==> src/rtl/vector_op_arbiter.sv <==
// vector_op_arbiter
// Round-robin arbiter in front of one shared 8-bit vector datapath
// (slice, reverse, reduce, popcount, invert).
// Each accepted request makes one pass IDLE -> GRANT -> EXEC -> DONE. The
// result is held on a valid/ready channel and tagged with the requester index.
// Optional build macro VOP_TIMEOUT_EN adds a stall timeout (TIMEOUT
// parameter) that drops a result after TIMEOUT back-pressured cycles. When
// the timeout fires, the sticky drop_flag output is set.
//
// state | meaning
// ------+------------------------------------------------------------
// IDLE  | no operation in flight; pick next requester from ptr upward
// GRANT | req_ready[gnt] pulses; operand, opcode and ID are latched
// EXEC  | datapath result registered into res_data
// DONE  | res_valid held until res_ready (or timeout when enabled)

module vector_op_arbiter #(
   parameter int NUM_REQ = 4,
   parameter int ID_W    = 2
`ifdef VOP_TIMEOUT_EN
   ,
   parameter int TIMEOUT = 15
`endif
) (
   input  logic                 clk,
   input  logic                 rst,
   input  logic [NUM_REQ-1:0]   req_valid,
   input  logic [NUM_REQ*8-1:0] req_data,
   input  logic [NUM_REQ*3-1:0] req_op,
   output logic [NUM_REQ-1:0]   req_ready,
   output logic                 res_valid,
   input  logic                 res_ready,
   output logic [7:0]           res_data,
   output logic [2:0]           res_op,
   output logic [ID_W-1:0]      res_id,
   output logic                 busy
`ifdef VOP_TIMEOUT_EN
   ,
   output logic                 drop_flag
`endif
);

   typedef enum logic [1:0] {
      IDLE  = 2'd0,
      GRANT = 2'd1,
      EXEC  = 2'd2,
      DONE  = 2'd3
   } state_t;

   state_t          state;
   logic [ID_W-1:0] ptr;
   logic [ID_W-1:0] gnt;
   logic [ID_W-1:0] sel_idx;
   logic [ID_W-1:0] cand;
   logic            sel_found;
   logic [7:0]      opnd;
   logic [2:0]      opc;
   logic [7:0]      data_arr [NUM_REQ];
   logic [2:0]      op_arr   [NUM_REQ];

`ifdef VOP_TIMEOUT_EN
   // Counter only needs to reach TIMEOUT-1; 4 bits cover the default.
   localparam int TO_W = (TIMEOUT < 16) ? 4 : 8;
   logic [TO_W-1:0] stall_cnt;
`endif

   // Index arithmetic modulo NUM_REQ, kept in ID_W bits so the
   // NUM_REQ-1 -> 0 wrap works for non-power-of-two requester counts.
   function automatic logic [ID_W-1:0] wrap_add(input logic [ID_W-1:0] a,
                                                input int k);
      int s;
      s = int'(a) + k;
      if (s >= NUM_REQ) s = s - NUM_REQ;
      return ID_W'(s);
   endfunction

   // Shared datapath, evaluated on the latched operand during EXEC.
   function automatic logic [7:0] vop_compute(input logic [2:0] op,
                                              input logic [7:0] d);
      logic [7:0] r;
      logic [3:0] cnt;
      r   = '0;
      cnt = '0;
      case (op)
         3'd0: r = d;
         3'd1: for (int i = 0; i < 8; i++) r[i] = d[7-i];
         3'd2: r = {7'b0, ^d};
         3'd3: r = {4'b0, d[3:0]};
         3'd4: r = {4'b0, d[7:4]};
         3'd5: r = {d[3:0], d[7:4]};
         3'd6: begin
            for (int i = 0; i < 8; i++) cnt = cnt + {3'b0, d[i]};
            r = {4'b0, cnt};
         end
         default: r = ~d;
      endcase
      return r;
   endfunction

   // Unpack the flat requester buses so the winner can be indexed directly.
   for (genvar i = 0; i < NUM_REQ; i++) begin : g_unpack
      assign data_arr[i] = req_data[8*i +: 8];
      assign op_arr[i]   = req_op[3*i +: 3];
   end

   // Round-robin pick: first valid requester scanning upward from ptr.
   always_comb begin
      sel_found = 1'b0;
      sel_idx   = '0;
      cand      = '0;
      for (int k = 0; k < NUM_REQ; k++) begin
         cand = wrap_add(ptr, k);
         if (!sel_found && req_valid[cand]) begin
            sel_found = 1'b1;
            sel_idx   = cand;
         end
      end
   end

   // Sequencer FSM; every output is registered here.
   always_ff @(posedge clk) begin
      if (rst) begin
         state     <= IDLE;
         ptr       <= '0;
         gnt       <= '0;
         opnd      <= '0;
         opc       <= '0;
         req_ready <= '0;
         res_valid <= 1'b0;
         res_data  <= '0;
         res_op    <= '0;
         res_id    <= '0;
         busy      <= 1'b0;
`ifdef VOP_TIMEOUT_EN
         stall_cnt <= '0;
         drop_flag <= 1'b0;
`endif
      end else begin
         case (state)
            IDLE: begin
               if (sel_found) begin
                  gnt       <= sel_idx;
                  req_ready <= NUM_REQ'(1) << sel_idx;
                  busy      <= 1'b1;
                  state     <= GRANT;
               end
            end
            GRANT: begin
               req_ready <= '0;
               opnd      <= data_arr[gnt];
               opc       <= op_arr[gnt];
               res_id    <= gnt;
               state     <= EXEC;
            end
            EXEC: begin
               res_data  <= vop_compute(opc, opnd);
               res_op    <= opc;
               res_valid <= 1'b1;
`ifdef VOP_TIMEOUT_EN
               stall_cnt <= '0;
`endif
               state     <= DONE;
            end
            DONE: begin
               if (res_ready) begin
                  res_valid <= 1'b0;
                  ptr       <= wrap_add(gnt, 1);
                  busy      <= 1'b0;
                  state     <= IDLE;
               end
`ifdef VOP_TIMEOUT_EN
               // Drop on the TIMEOUT-th stalled cycle, as if handshaken.
               else if (stall_cnt == TO_W'(TIMEOUT - 1)) begin
                  res_valid <= 1'b0;
                  ptr       <= wrap_add(gnt, 1);
                  busy      <= 1'b0;
                  drop_flag <= 1'b1;
                  state     <= IDLE;
               end else begin
                  stall_cnt <= stall_cnt + 1'b1;
               end
`endif
            end
            default: state <= IDLE;
         endcase
      end
   end

endmodule

==> config.mk <==
export PLATFORM = asap7
export DESIGN_NAME = vector_op_arbiter
export DESIGN_NICKNAME = d
export VERILOG_FILES = /design/src/rtl/vector_op_arbiter.sv
export SDC_FILE = /design/constraint.sdc
export NUM_CORES = 1
export LEC_CHECK = 0
export BUFFER_PORTS_ARGS = -buffer_cell BUFx2_ASAP7_75t_R
export CORE_MARGIN = 2
export CORE_UTILIZATION = 46
export CORNER = TC
export CTS_CLUSTER_SIZE = 12
export DETAILED_ROUTE_END_ITERATION = 12
export PLACE_DENSITY = 0.71
export SYNTH_ARGS = -nofsm -noshare
export SYNTH_HDL_FRONTEND = slang
export SYNTH_SLANG_ARGS = --single-unit
export TNS_END_PERCENT = 100
==> constraint.sdc <==
# times in ps, capacitances in fF
create_clock -name clk -period 590 [get_ports clk]
set_input_delay 118 -clock clk [delete_from_list [all_inputs] [get_ports clk]]
set_output_delay 118 -clock clk [all_outputs]
set_load 3 [all_outputs]
==> results of run 1 <==
==> sequential cells by signal, summed over array words and instances, names as in the netlist <==
signal / count
state: 2
opnd: 8
res_valid: 1
res_op: 3
res_id: 2
opc: 3
gnt: 2
req_ready: 4
busy: 1
res_data: 8
ptr: 2
==> logic make-up after synthesis <==
kind of cell / Yosys count / synth area share [%]
AO/OA/AOI/OAI: 101 / 33.9
AND/OR/NAND/NOR: 77 / 20.2
buffers and inverters: 76 / 12.3
flip-flops: 36 / 28.9
XOR/XNOR: 6 / 2.73
adder cells (fa/ha/maj): 4 / 2.04
==> area by class of cell <==
cell class / instances / area [um2]
clock buffers: 7 / 0.773
clock inverters: 1 / 0.102
fillers: 434 / 33.8
inverters: 57 / 2.64
multi-input cells: 188 / 21.4
flip-flops and latches: 36 / 10.5
well taps: 64 / 1.87
repair buffers: 69 / 5.03
==> routing by layer <==
metal	up-vias	GRT usage [%]	routed length, um
M3	218	10.5	350
M7	-	0	0
M4	43	3.97	116
M5	2	2.16	46
M2	1455	12.0	293
M6	0	0	0
M1	1145	-	-
==> metrics by stage <==
| step | util, % | area, um2 | setup WS [ps] |
|---|---|---|---|
| 5_1_grt | 55.6 | 42.3 | 70.6 |
| 4_1_cts | 55.6 | 42.3 | 88.6 |
| 6_report | 55.6 | 42.3 | 85.4 |
| 2_1_floorplan | - | 36.4 | 124 |
| 3_3_place_gp | 54.5 | 41.4 | 104 |
| 3_5_place_dp | 54.5 | 41.4 | 93.7 |
==> how the worst min path moves through the flow <==
stage / slack (ps) / endpoint
6_report: 59 / res_id[1]$_SDFFE_PP0P_
4_1_cts: 60 / res_id[1]$_SDFFE_PP0P_
2_1_floorplan: 57 / res_id[1]$_SDFFE_PP0P_
3_5_place_dp: 60 / res_id[1]$_SDFFE_PP0P_
3_3_place_gp: 60 / res_id[1]$_SDFFE_PP0P_
5_1_grt: 63 / res_id[1]$_SDFFE_PP0P_
==> power groups by stage <==
stage	registers, mW	logic, mW	clock network, mW
4_1_cts	0.0949	0.0855	0.0500
3_3_place_gp	0.0980	0.0848	0
2_1_floorplan	0.0909	0.0806	0
3_5_place_dp	0.0981	0.0854	0
6_report	0.0949	0.0852	0.0496
5_1_grt	0.0957	0.0891	0.0527
==> layout by cell type (no fill, tap or decap), types with 4 or more instances in the layout <==
master / netlist / final
AOI211x1: 4 / 4
AOI21x1: 9 / 9
INVx1: 54 / 54
AND2x2: 15 / 15
NOR2x1: 12 / 12
OR3x1: 5 / 5
NAND2x1: 23 / 23
BUFx2: 13 / 74
AND3x1: 8 / 8
OAI21x1: 4 / 4
AO221x1: 16 / 16
OR4x1: 5 / 5
OA211x2: 29 / 29
OAI22x1: 6 / 6
DFFHQNx1: 36 / 36
AO21x1: 16 / 16
OA21x2: 9 / 9
==> impl_metrics.json, run 1 <==
{
  "status": "completed",
  "area_growth_pct": 16.3,
  "netlist_top_cells_count": "54 x INVx1, 36 x DFFHQNx1, 29 x OA211x2, 23 x NAND2x1",
  "path_depth": 9,
  "hold_path.class": "reg -> reg",
  "cts_tree": "done",
  "yosysTopAreaCell": "DFFHQNx1",
  "switching_share_pct": 34.3,
  "crit_path_end_kind": "flip-flop",
  "grt_max_degree": 25,
  "rsz0062_at_grt": "no",
  "drc_errors": 0,
  "rows": 32,
  "fmax_mhz": 1980,
  "dpl.cell_count": 414,
  "power_frac_seq_pct": 41.3,
  "nets": 411,
  "die_area_um2": 166,
  "dr.pass1.iters": 4,
  "synth_area_leaders": "DFFHQNx1 29%, OA211x2 9.3%, INVx1 6.5%",
  "crit_required_ps": 628,
  "cts_hold_buf": 0,
  "hpwl_um": 659,
  "leakage_nw": 34.7,
  "path_class": "reg -> reg",
  "start_kind": "flip-flop",
  "slew_headroom_pct": 36.6,
  "io_pins": 70,
  "insertion_delay_ps": 54,
  "r2r-end": "res_data[3]$_SDFFE_PP0P_",
  "yosysSeqAreaShare_pct": 28.9,
  "postCtsSetupBuffers": 0,
  "internal_power_uw": 151,
  "via_per_inst": 6.78,
  "ys_ff_latch": 36,
  "hold_slack_ps": 58.9,
  "synth.most_common_cell": "INVx1",
  "synth_top_cell_area_share_pct": 28.9,
  "finalCritPeriodShare_pct": 85.5,
  "min_from": "res_id[1]$_SDFFE_PP0P_",
  "timing.final.setup_violations": 0,
  "clk_path_buf_depth": 2,
  "cts_sinks": 36,
  "whs_path_depth": 1,
  "pwr-share-comb_pct": 37.1,
  "timing.critical_path.mode_cell": "FAx1",
  "slew_violations": 0,
  "async_flop_share_pct": 0,
  "hold_viol": 0,
  "netSwitchingPower_uw": 78.9,
  "ys.flop_type": "DFFHQNx1",
  "fin_setup_tns_ps": 0,
  "slowest_delay_ps": 82,
  "core_um2": 76.0,
  "worstSetupEndpoint": "res_data[3]$_SDFFE_PP0P_",
  "critPathSlowestCell": "DFFHQNx1",
  "grt_pass1_wl_mm": 1.28,
  "die_width_um": 12.9,
  "avgSynthCellArea_um2": 0.121,
  "path_buf_inv": 1,
  "diodes": 0,
  "clkPwrFrac_pct": 21.6,
  "post_cts_resize_count": 0,
  "synth_warnings": 1,
  "powerDensity_nw_per_um2": 5430,
  "ir_drop_uv": 1310,
  "grt_pass1_vias": 2660,
  "drt_iter0_markers": 122,
  "io_buffers": 69,
  "initial_core_util_pct": 47.8,
  "yosysUniqueCellTypes": 38,
  "clkSlewWorstSetupHoldPaths_ps": 35,
  "grt_use_total_pct": 5.81,
  "period_needed_ps": 505,
  "wl_per_cell_um": 1.91,
  "syn_inst": 300,
  "htreeDepth": 2,
  "critPathMaxFanout": 5,
  "die_h_um": 12.9,
  "worst_slew_pin_slew_ps": 203,
  "startpoint": "opnd[0]$_SDFFE_PP0P_",
  "crit_chain": "FAx1, FAx1, INVx1, FAx1, OR2x6, OR4x1, OR4x1, AO221x1, AOI21x1",
  "root_buffer": "BUFx2",
  "syn_nets": 354,
  "critical_path_arrival_ps": 543,
  "cts_made_buffers": 5,
  "place.gp.congestion": 0.583,
  "cap_violations": 0,
  "ant_nets": 0,
  "crit_family": "adder cells",
  "grt_overflow": 0,
  "drive_gt1_share_pct": 41.3,
  "drt_wl_total_um": 807,
  "synth_area_um2": 36.4,
  "reg2reg_depth": 9,
  "reg2reg_from": "opnd[0]$_SDFFE_PP0P_",
  "layout.cells.non_filler": 422,
  "fin_skew_ps": 4.63,
  "routed-via-count": 2863,
  "r2r_slack_ps": 85,
  "total_power_uw": 230
}
Power figures use the tool's default switching activity.
==> run 2: changes to the inputs <==
--- a/config.mk
+++ b/config.mk
@@ -6,12 +6,12 @@
 export NUM_CORES = 1
 export LEC_CHECK = 0
 export BUFFER_PORTS_ARGS = -buffer_cell BUFx2_ASAP7_75t_R
+export CORE_ASPECT_RATIO = 1.4
 export CORE_MARGIN = 2
-export CORE_UTILIZATION = 46
+export CORE_UTILIZATION = 36
 export CORNER = TC
 export CTS_CLUSTER_SIZE = 12
 export DETAILED_ROUTE_END_ITERATION = 12
-export PLACE_DENSITY = 0.71
 export SYNTH_ARGS = -nofsm -noshare
 export SYNTH_HDL_FRONTEND = slang
 export SYNTH_SLANG_ARGS = --single-unit
==> run 2 against run 1 <==
Against the previous run: register-to-register slack improved by 11 ps; clock skew fell by 1.9 ps; via count fell by 2.3%; wire length rose by 2.1%; critical path depth did not move; clock power fell by 9.1%.
==> impl_metrics.json, run 2 (same netlist as run 1, synthesis figures left out) <==
{
  "switching_share_pct": 33.9,
  "dp_slack_ps": 96.2,
  "dr.pass1.iters": 4,
  "final_cell_mix": "69 x BUFx2, 54 x INVx1, 36 x DFFHQNx1",
  "diodes": 0,
  "drc_errors": 0,
  "cts_made_buffers": 5,
  "hold_slack_ps": 61.1,
  "hold_viol": 0,
  "worst_slew_pin_slew_ps": 200,
  "fin_util_pct": 43.8,
  "crit_required_ps": 632,
  "critical_path_arrival_ps": 535,
  "startpoint": "opnd[1]$_SDFFE_PP0P_",
  "grt_max_degree": 25,
  "rows": 43,
  "layout.cells.non_filler": 443,
  "grt_overflow": 0,
  "grt_use_total_pct": 5.12,
  "root_buffer": "BUFx4",
  "min_from": "res_id[1]$_SDFFE_PP0P_",
  "top_regs": "opnd: 8 flops, res_data: 8 flops, req_ready: 4 flops",
  "fmax_mhz": 2030,
  "cap_violations": 0,
  "drt_iter0_markers": 88,
  "total_power_uw": 225,
  "rsz0062_at_grt": "no",
  "status": "completed",
  "slew_violations": 0,
  "routed-via-count": 2797,
  "whs_path_depth": 1,
  "nets": 411,
  "htreeDepth": 2,
  "holdPathEnd": "res_id[1]$_SDFFE_PP0P_",
  "area_growth_pct": 17.7,
  "netSwitchingPower_uw": 76.3,
  "die_area_um2": 199,
  "hold_path.class": "reg -> reg",
  "ir_drop_uv": 1270,
  "fin_setup_tns_ps": 0,
  "postCtsSetupBuffers": 0,
  "dr_wl_m4_um": 91,
  "clkPwrFrac_pct": 20.0,
  "die_h_um": 15.9,
  "crit_path_end_kind": "flip-flop",
  "finalCritPeriodShare_pct": 83.6,
  "core_um2": 97.8,
  "cts_hold_buf": 0,
  "dpl.cell_count": 436,
  "reg2reg_depth": 9,
  "post_cts_resize_count": 0,
  "power_frac_seq_pct": 42.3,
  "routed.top_layer": "M5",
  "nFillCells": 542,
  "critPathMaxFanout": 5,
  "die_width_um": 12.5,
  "fin_skew_ps": 2.76,
  "clkSlewWorstSetupHoldPaths_ps": 22,
  "drive_gt1_share_pct": 41.2,
  "slew_headroom_pct": 37.5,
  "io_pins": 70,
  "start_kind": "flip-flop",
  "initial_core_util_pct": 37.2,
  "io_buffers": 69,
  "multi_input_area_um2": 21.4,
  "setup_slack_ps": 96.6,
  "ant_nets": 0,
  "pwr-share-comb_pct": 37.7,
  "timing.final.setup_violations": 0,
  "drt_wl_total_um": 824,
  "seqCellArea_um2": 10.5,
  "reg2reg_from": "opnd[1]$_SDFFE_PP0P_",
  "layout_commonest_cell": "BUFx2",
  "r2r-end": "res_data[3]$_SDFFE_PP0P_",
  "clk_path_buf_depth": 2,
  "period_needed_ps": 493,
  "wl_per_cell_um": 1.86,
  "wl_m3_um": 389,
  "fin_area_um2": 42.8,
  "via_per_inst": 6.31,
  "path_class": "reg -> reg",
  "cts_tree": "done",
  "placed_area_um2": 42.1,
  "r2r_slack_ps": 97,
  "powerDensity_nw_per_um2": 5260,
  "cts_sinks": 36,
  "wl_m2_um": 295,
  "place.gp.congestion": 0.571,
  "leakage_nw": 34.5,
  "internal_power_uw": 149,
  "insertion_delay_ps": 55,
  "grt_pass1_wl_mm": 1.30,
  "hpwl_um": 682,
  "grt_pass1_vias": 2643
}
run 2: cell types whose count changed in the layout (fill, tap and decap cells not counted):
cell,before,now
INVx5,1,0
BUFx4f,0,2
BUFx10,2,0
BUFx4,0,5
BUFx2,74,69
run 2: cell type report:
cell class / count / area share [%]
clock buffer: 7 / 1.74
inverter: 57 / 6.16
multi-input combinational: 188 / 50.0
sequential: 36 / 24.5
tap: 86 / 5.86
timing repair buffer: 69 / 11.8
run 2: how the worst max path moves through the flow:
stage                                     to  cells past startpoint
floorplan           res_data[3]$_SDFFE_PP0P_                      9
global placement    res_data[3]$_SDFFE_PP0P_                      9
detailed placement  res_data[3]$_SDFFE_PP0P_                      9
CTS                 res_data[3]$_SDFFE_PP0P_                      9
global route        res_data[3]$_SDFFE_PP0P_                      9
finish              res_data[3]$_SDFFE_PP0P_                      9
run 2: power groups by stage:
| stage | combinational (mW) | clock [mW] | sequential (mW) |
|---|---|---|---|
| final | 0.0848 | 0.0451 | 0.0952 |
| after global routing | 0.0895 | 0.0477 | 0.0960 |
| after CTS | 0.0856 | 0.0457 | 0.0952 |
| after detailed placement | 0.0854 | 0 | 0.0982 |
| after global placement | 0.0852 | 0 | 0.0981 |
| after floorplan | 0.0806 | 0 | 0.0909 |
run 2: worst max-delay path: stages, from the launching register on:
cell and delay [ps]:
DFFHQNx1 76, FAx1 74, FAx1 76, INVx1 20, FAx1 67, OR2x6 40, OR4x1 42, OR4x1 39
AO221x1 32, AOI21x1 12
run 2: per-layer routing:
layer | up-vias | global-route usage, %
M1 | 1143 | -
M2 | 1458 | 9.95
M3 | 159 | 10.0
M4 | 37 | 2.93
M5 | 0 | 2.16
M6 | 0 | 0
M7 | - | 0
==> run 3: changes to the inputs <==
--- a/config.mk
+++ b/config.mk
@@ -5,6 +5,7 @@
 export SDC_FILE = /design/constraint.sdc
 export NUM_CORES = 1
 export LEC_CHECK = 0
+export ABC_AREA = 1
 export BUFFER_PORTS_ARGS = -buffer_cell BUFx2_ASAP7_75t_R
 export CORE_ASPECT_RATIO = 1.4
 export CORE_MARGIN = 2
==> constraint.sdc (replaced) <==
# times in ps, capacitances in fF
create_clock -name clk -period 490 [get_ports clk]
set_input_delay 98 -clock clk [delete_from_list [all_inputs] [get_ports clk]]
set_output_delay 98 -clock clk [all_outputs]
set_load 3 [all_outputs]
==> run 3 against run 2 <==
Against the previous run: utilization about the same; combinational power increased by 38%; die area increased by 8.0%; via count increased by 11%; synthesized cell count increased by 20%; critical path type unchanged; largest cell class unchanged.
==> impl_metrics.json, run 3 <==
{
  "hpwl_um": 776,
  "hold_slack_ps": 66.7,
  "slew_violations": 0,
  "reg2reg_depth": 10,
  "syn_inst": 359,
  "timing.final.setup_violations": 0,
  "synth_area_um2": 40.5,
  "nFillCells": 626,
  "routed-via-count": 3118,
  "wl_per_cell_um": 1.84,
  "total_power_uw": 270,
  "clkSlewWorstSetupHoldPaths_ps": 21,
  "ant_nets": 0,
  "die_area_um2": 214,
  "clk_path_buf_depth": 2,
  "cts_sinks": 36,
  "power_frac_seq_pct": 39.8,
  "critPathMaxFanout": 3,
  "slew_headroom_pct": 52.7,
  "grt_max_degree": 26,
  "r2r-end": "res_data[2]$_SDFFE_PP0P_",
  "area_growth_pct": 17.1,
  "wl_m2_um": 327,
  "fin_setup_tns_ps": 0,
  "core_um2": 108,
  "yosysTopAreaCell": "DFFHQNx1",
  "leakage_nw": 40.5,
  "synth_top_cell_area_share_pct": 25.9,
  "ir_drop_uv": 1200,
  "finalCritPeriodShare_pct": 86.9,
  "syn_nets": 413,
  "via_per_inst": 6.13,
  "avgSynthCellArea_um2": 0.113,
  "nets": 475,
  "dr.pass1.iters": 4,
  "placed_area_um2": 46.9,
  "fin_area_um2": 47.4,
  "synth_warnings": 1,
  "hold_viol": 0,
  "clkPwrFrac_pct": 16.7,
  "drive_gt1_share_pct": 40.6,
  "place.gp.congestion": 0.576,
  "routed.top_layer": "M5",
  "pwr-share-comb_pct": 43.5,
  "period_needed_ps": 426,
  "crit_required_ps": 530,
  "die_h_um": 16.5,
  "post_cts_resize_count": 0,
  "diodes": 0,
  "synth_area_leaders": "DFFHQNx1 26%, OA21x2 17%, AOI21x1 7.2%",
  "rsz0062_at_grt": "no",
  "htreeDepth": 2,
  "cts_made_buffers": 5,
  "path_class": "reg -> reg",
  "status": "completed",
  "worst_slew_pin_slew_ps": 152,
  "netSwitchingPower_uw": 96.5,
  "switching_share_pct": 35.7,
  "fin_util_pct": 43.8,
  "initial_core_util_pct": 37.4,
  "cap_violations": 0,
  "netlist_top_cells_count": "67 x OA21x2, 53 x INVx1, 36 x DFFHQNx1, 32 x NOR2x1, 30 x AO21x1",
  "dp_slack_ps": 68.0,
  "final_cell_mix": "69 x BUFx2, 67 x OA21x2, 53 x INVx1",
  "start_kind": "flip-flop",
  "hold_path.class": "reg -> reg",
  "grt_pass1_wl_mm": 1.50,
  "async_flop_share_pct": 0,
  "grt_pass1_vias": 3000,
  "min_from": "res_data[3]$_SDFFE_PP0P_",
  "dpl.cell_count": 504,
  "yosysUniqueCellTypes": 28,
  "drt_iter0_markers": 49,
  "cts_hold_buf": 0,
  "die_width_um": 13.0,
  "fin_skew_ps": 3.13,
  "r2r_slack_ps": 64,
  "drt_wl_total_um": 937,
  "crit_path_end_kind": "flip-flop",
  "whs_path_depth": 2,
  "layout_commonest_cell": "BUFx2",
  "drc_errors": 0,
  "grt_overflow": 0,
  "layout.cells.non_filler": 509,
  "synth.most_common_cell": "OA21x2",
  "ys.flop_type": "DFFHQNx1",
  "io_buffers": 69,
  "io_pins": 70,
  "holdPathEnd": "res_data[3]$_SDFFE_PP0P_",
  "grt_use_total_pct": 5.34,
  "top_regs": "opnd: 8 flops, res_data: 8 flops, req_ready: 4 flops",
  "insertion_delay_ps": 55,
  "yosysSeqAreaShare_pct": 25.9,
  "setup_slack_ps": 64.2,
  "postCtsSetupBuffers": 0,
  "powerDensity_nw_per_um2": 5700,
  "rows": 45,
  "critical_path_arrival_ps": 466,
  "internal_power_uw": 174,
  "wl_m3_um": 469,
  "fmax_mhz": 2350,
  "reg2reg_from": "opnd[1]$_SDFFE_PP0P_",
  "cts_tree": "done",
  "dr_wl_m4_um": 85,
  "ys_ff_latch": 36,
  "root_buffer": "BUFx4"
}
-- run 3: kinds of logic (layout without fill, tap and decap cells) --
group	Yosys count	in the layout	synth area share (%)
AOI/OAI and AO/OA	150	150	39.5
and+or+nand+nor	94	94	21.3
buffers and inverters	70	130	9.36
DFF	36	36	25.9
xor gates and xnor gates	6	6	2.38
adders and majority gates	3	3	1.51
-- run 3: area by class of cell --
cell class / instances / area, um2 / area share, %
Multi-Input combinational cell: 253 / 26.2 / 55.3
Sequential cell: 36 / 10.5 / 22.1
Inverter: 54 / 2.38 / 5.01
Tap cell: 90 / 2.62 / 5.54
Timing Repair Buffer: 71 / 5.21 / 11.0
Clock buffer: 5 / 0.510 / 1.08
-- run 3: layer usage --
layer | GRT usage [%] | vias to the layer above
M7 | 0 | -
M6 | 0 | 0
M5 | 2.42 | 0
M4 | 2.57 | 54
M3 | 11.1 | 134
M2 | 9.87 | 1617
M1 | - | 1313
-- run 3: worst max-delay path by stage --
stage / from / endpoint
4_1_cts: opnd[1]$_SDFFE_PP0P_ / res_data[2]$_SDFFE_PP0P_
3_5_place_dp: opnd[1]$_SDFFE_PP0P_ / res_data[2]$_SDFFE_PP0P_
5_1_grt: opnd[1]$_SDFFE_PP0P_ / res_data[2]$_SDFFE_PP0P_
2_1_floorplan: opnd[1]$_SDFFE_PP0P_ / res_data[2]$_SDFFE_PP0P_
6_report: opnd[1]$_SDFFE_PP0P_ / res_data[2]$_SDFFE_PP0P_
3_3_place_gp: opnd[1]$_SDFFE_PP0P_ / res_data[2]$_SDFFE_PP0P_
-- run 3: power groups by stage --
stage,logic [mW],registers [mW],clock network [mW]
after detailed placement,0.118,0.111,0
after global placement,0.117,0.111,0
after floorplan,0.102,0.108,0
after global routing,0.124,0.108,0.0483
final,0.117,0.108,0.0452
after CTS,0.119,0.108,0.0458
-- run 3: worst max-delay path, stage by stage (launching register included) --
cell	delay (ps)
DFFHQNx1	66
FAx1	73
FAx1	62
INVx1	19
FAx1	58
NOR2x1	28
NAND2x1	26
XNOR2x2	39
AOI21x1	14
OAI21x1	12
AOI21x1	12
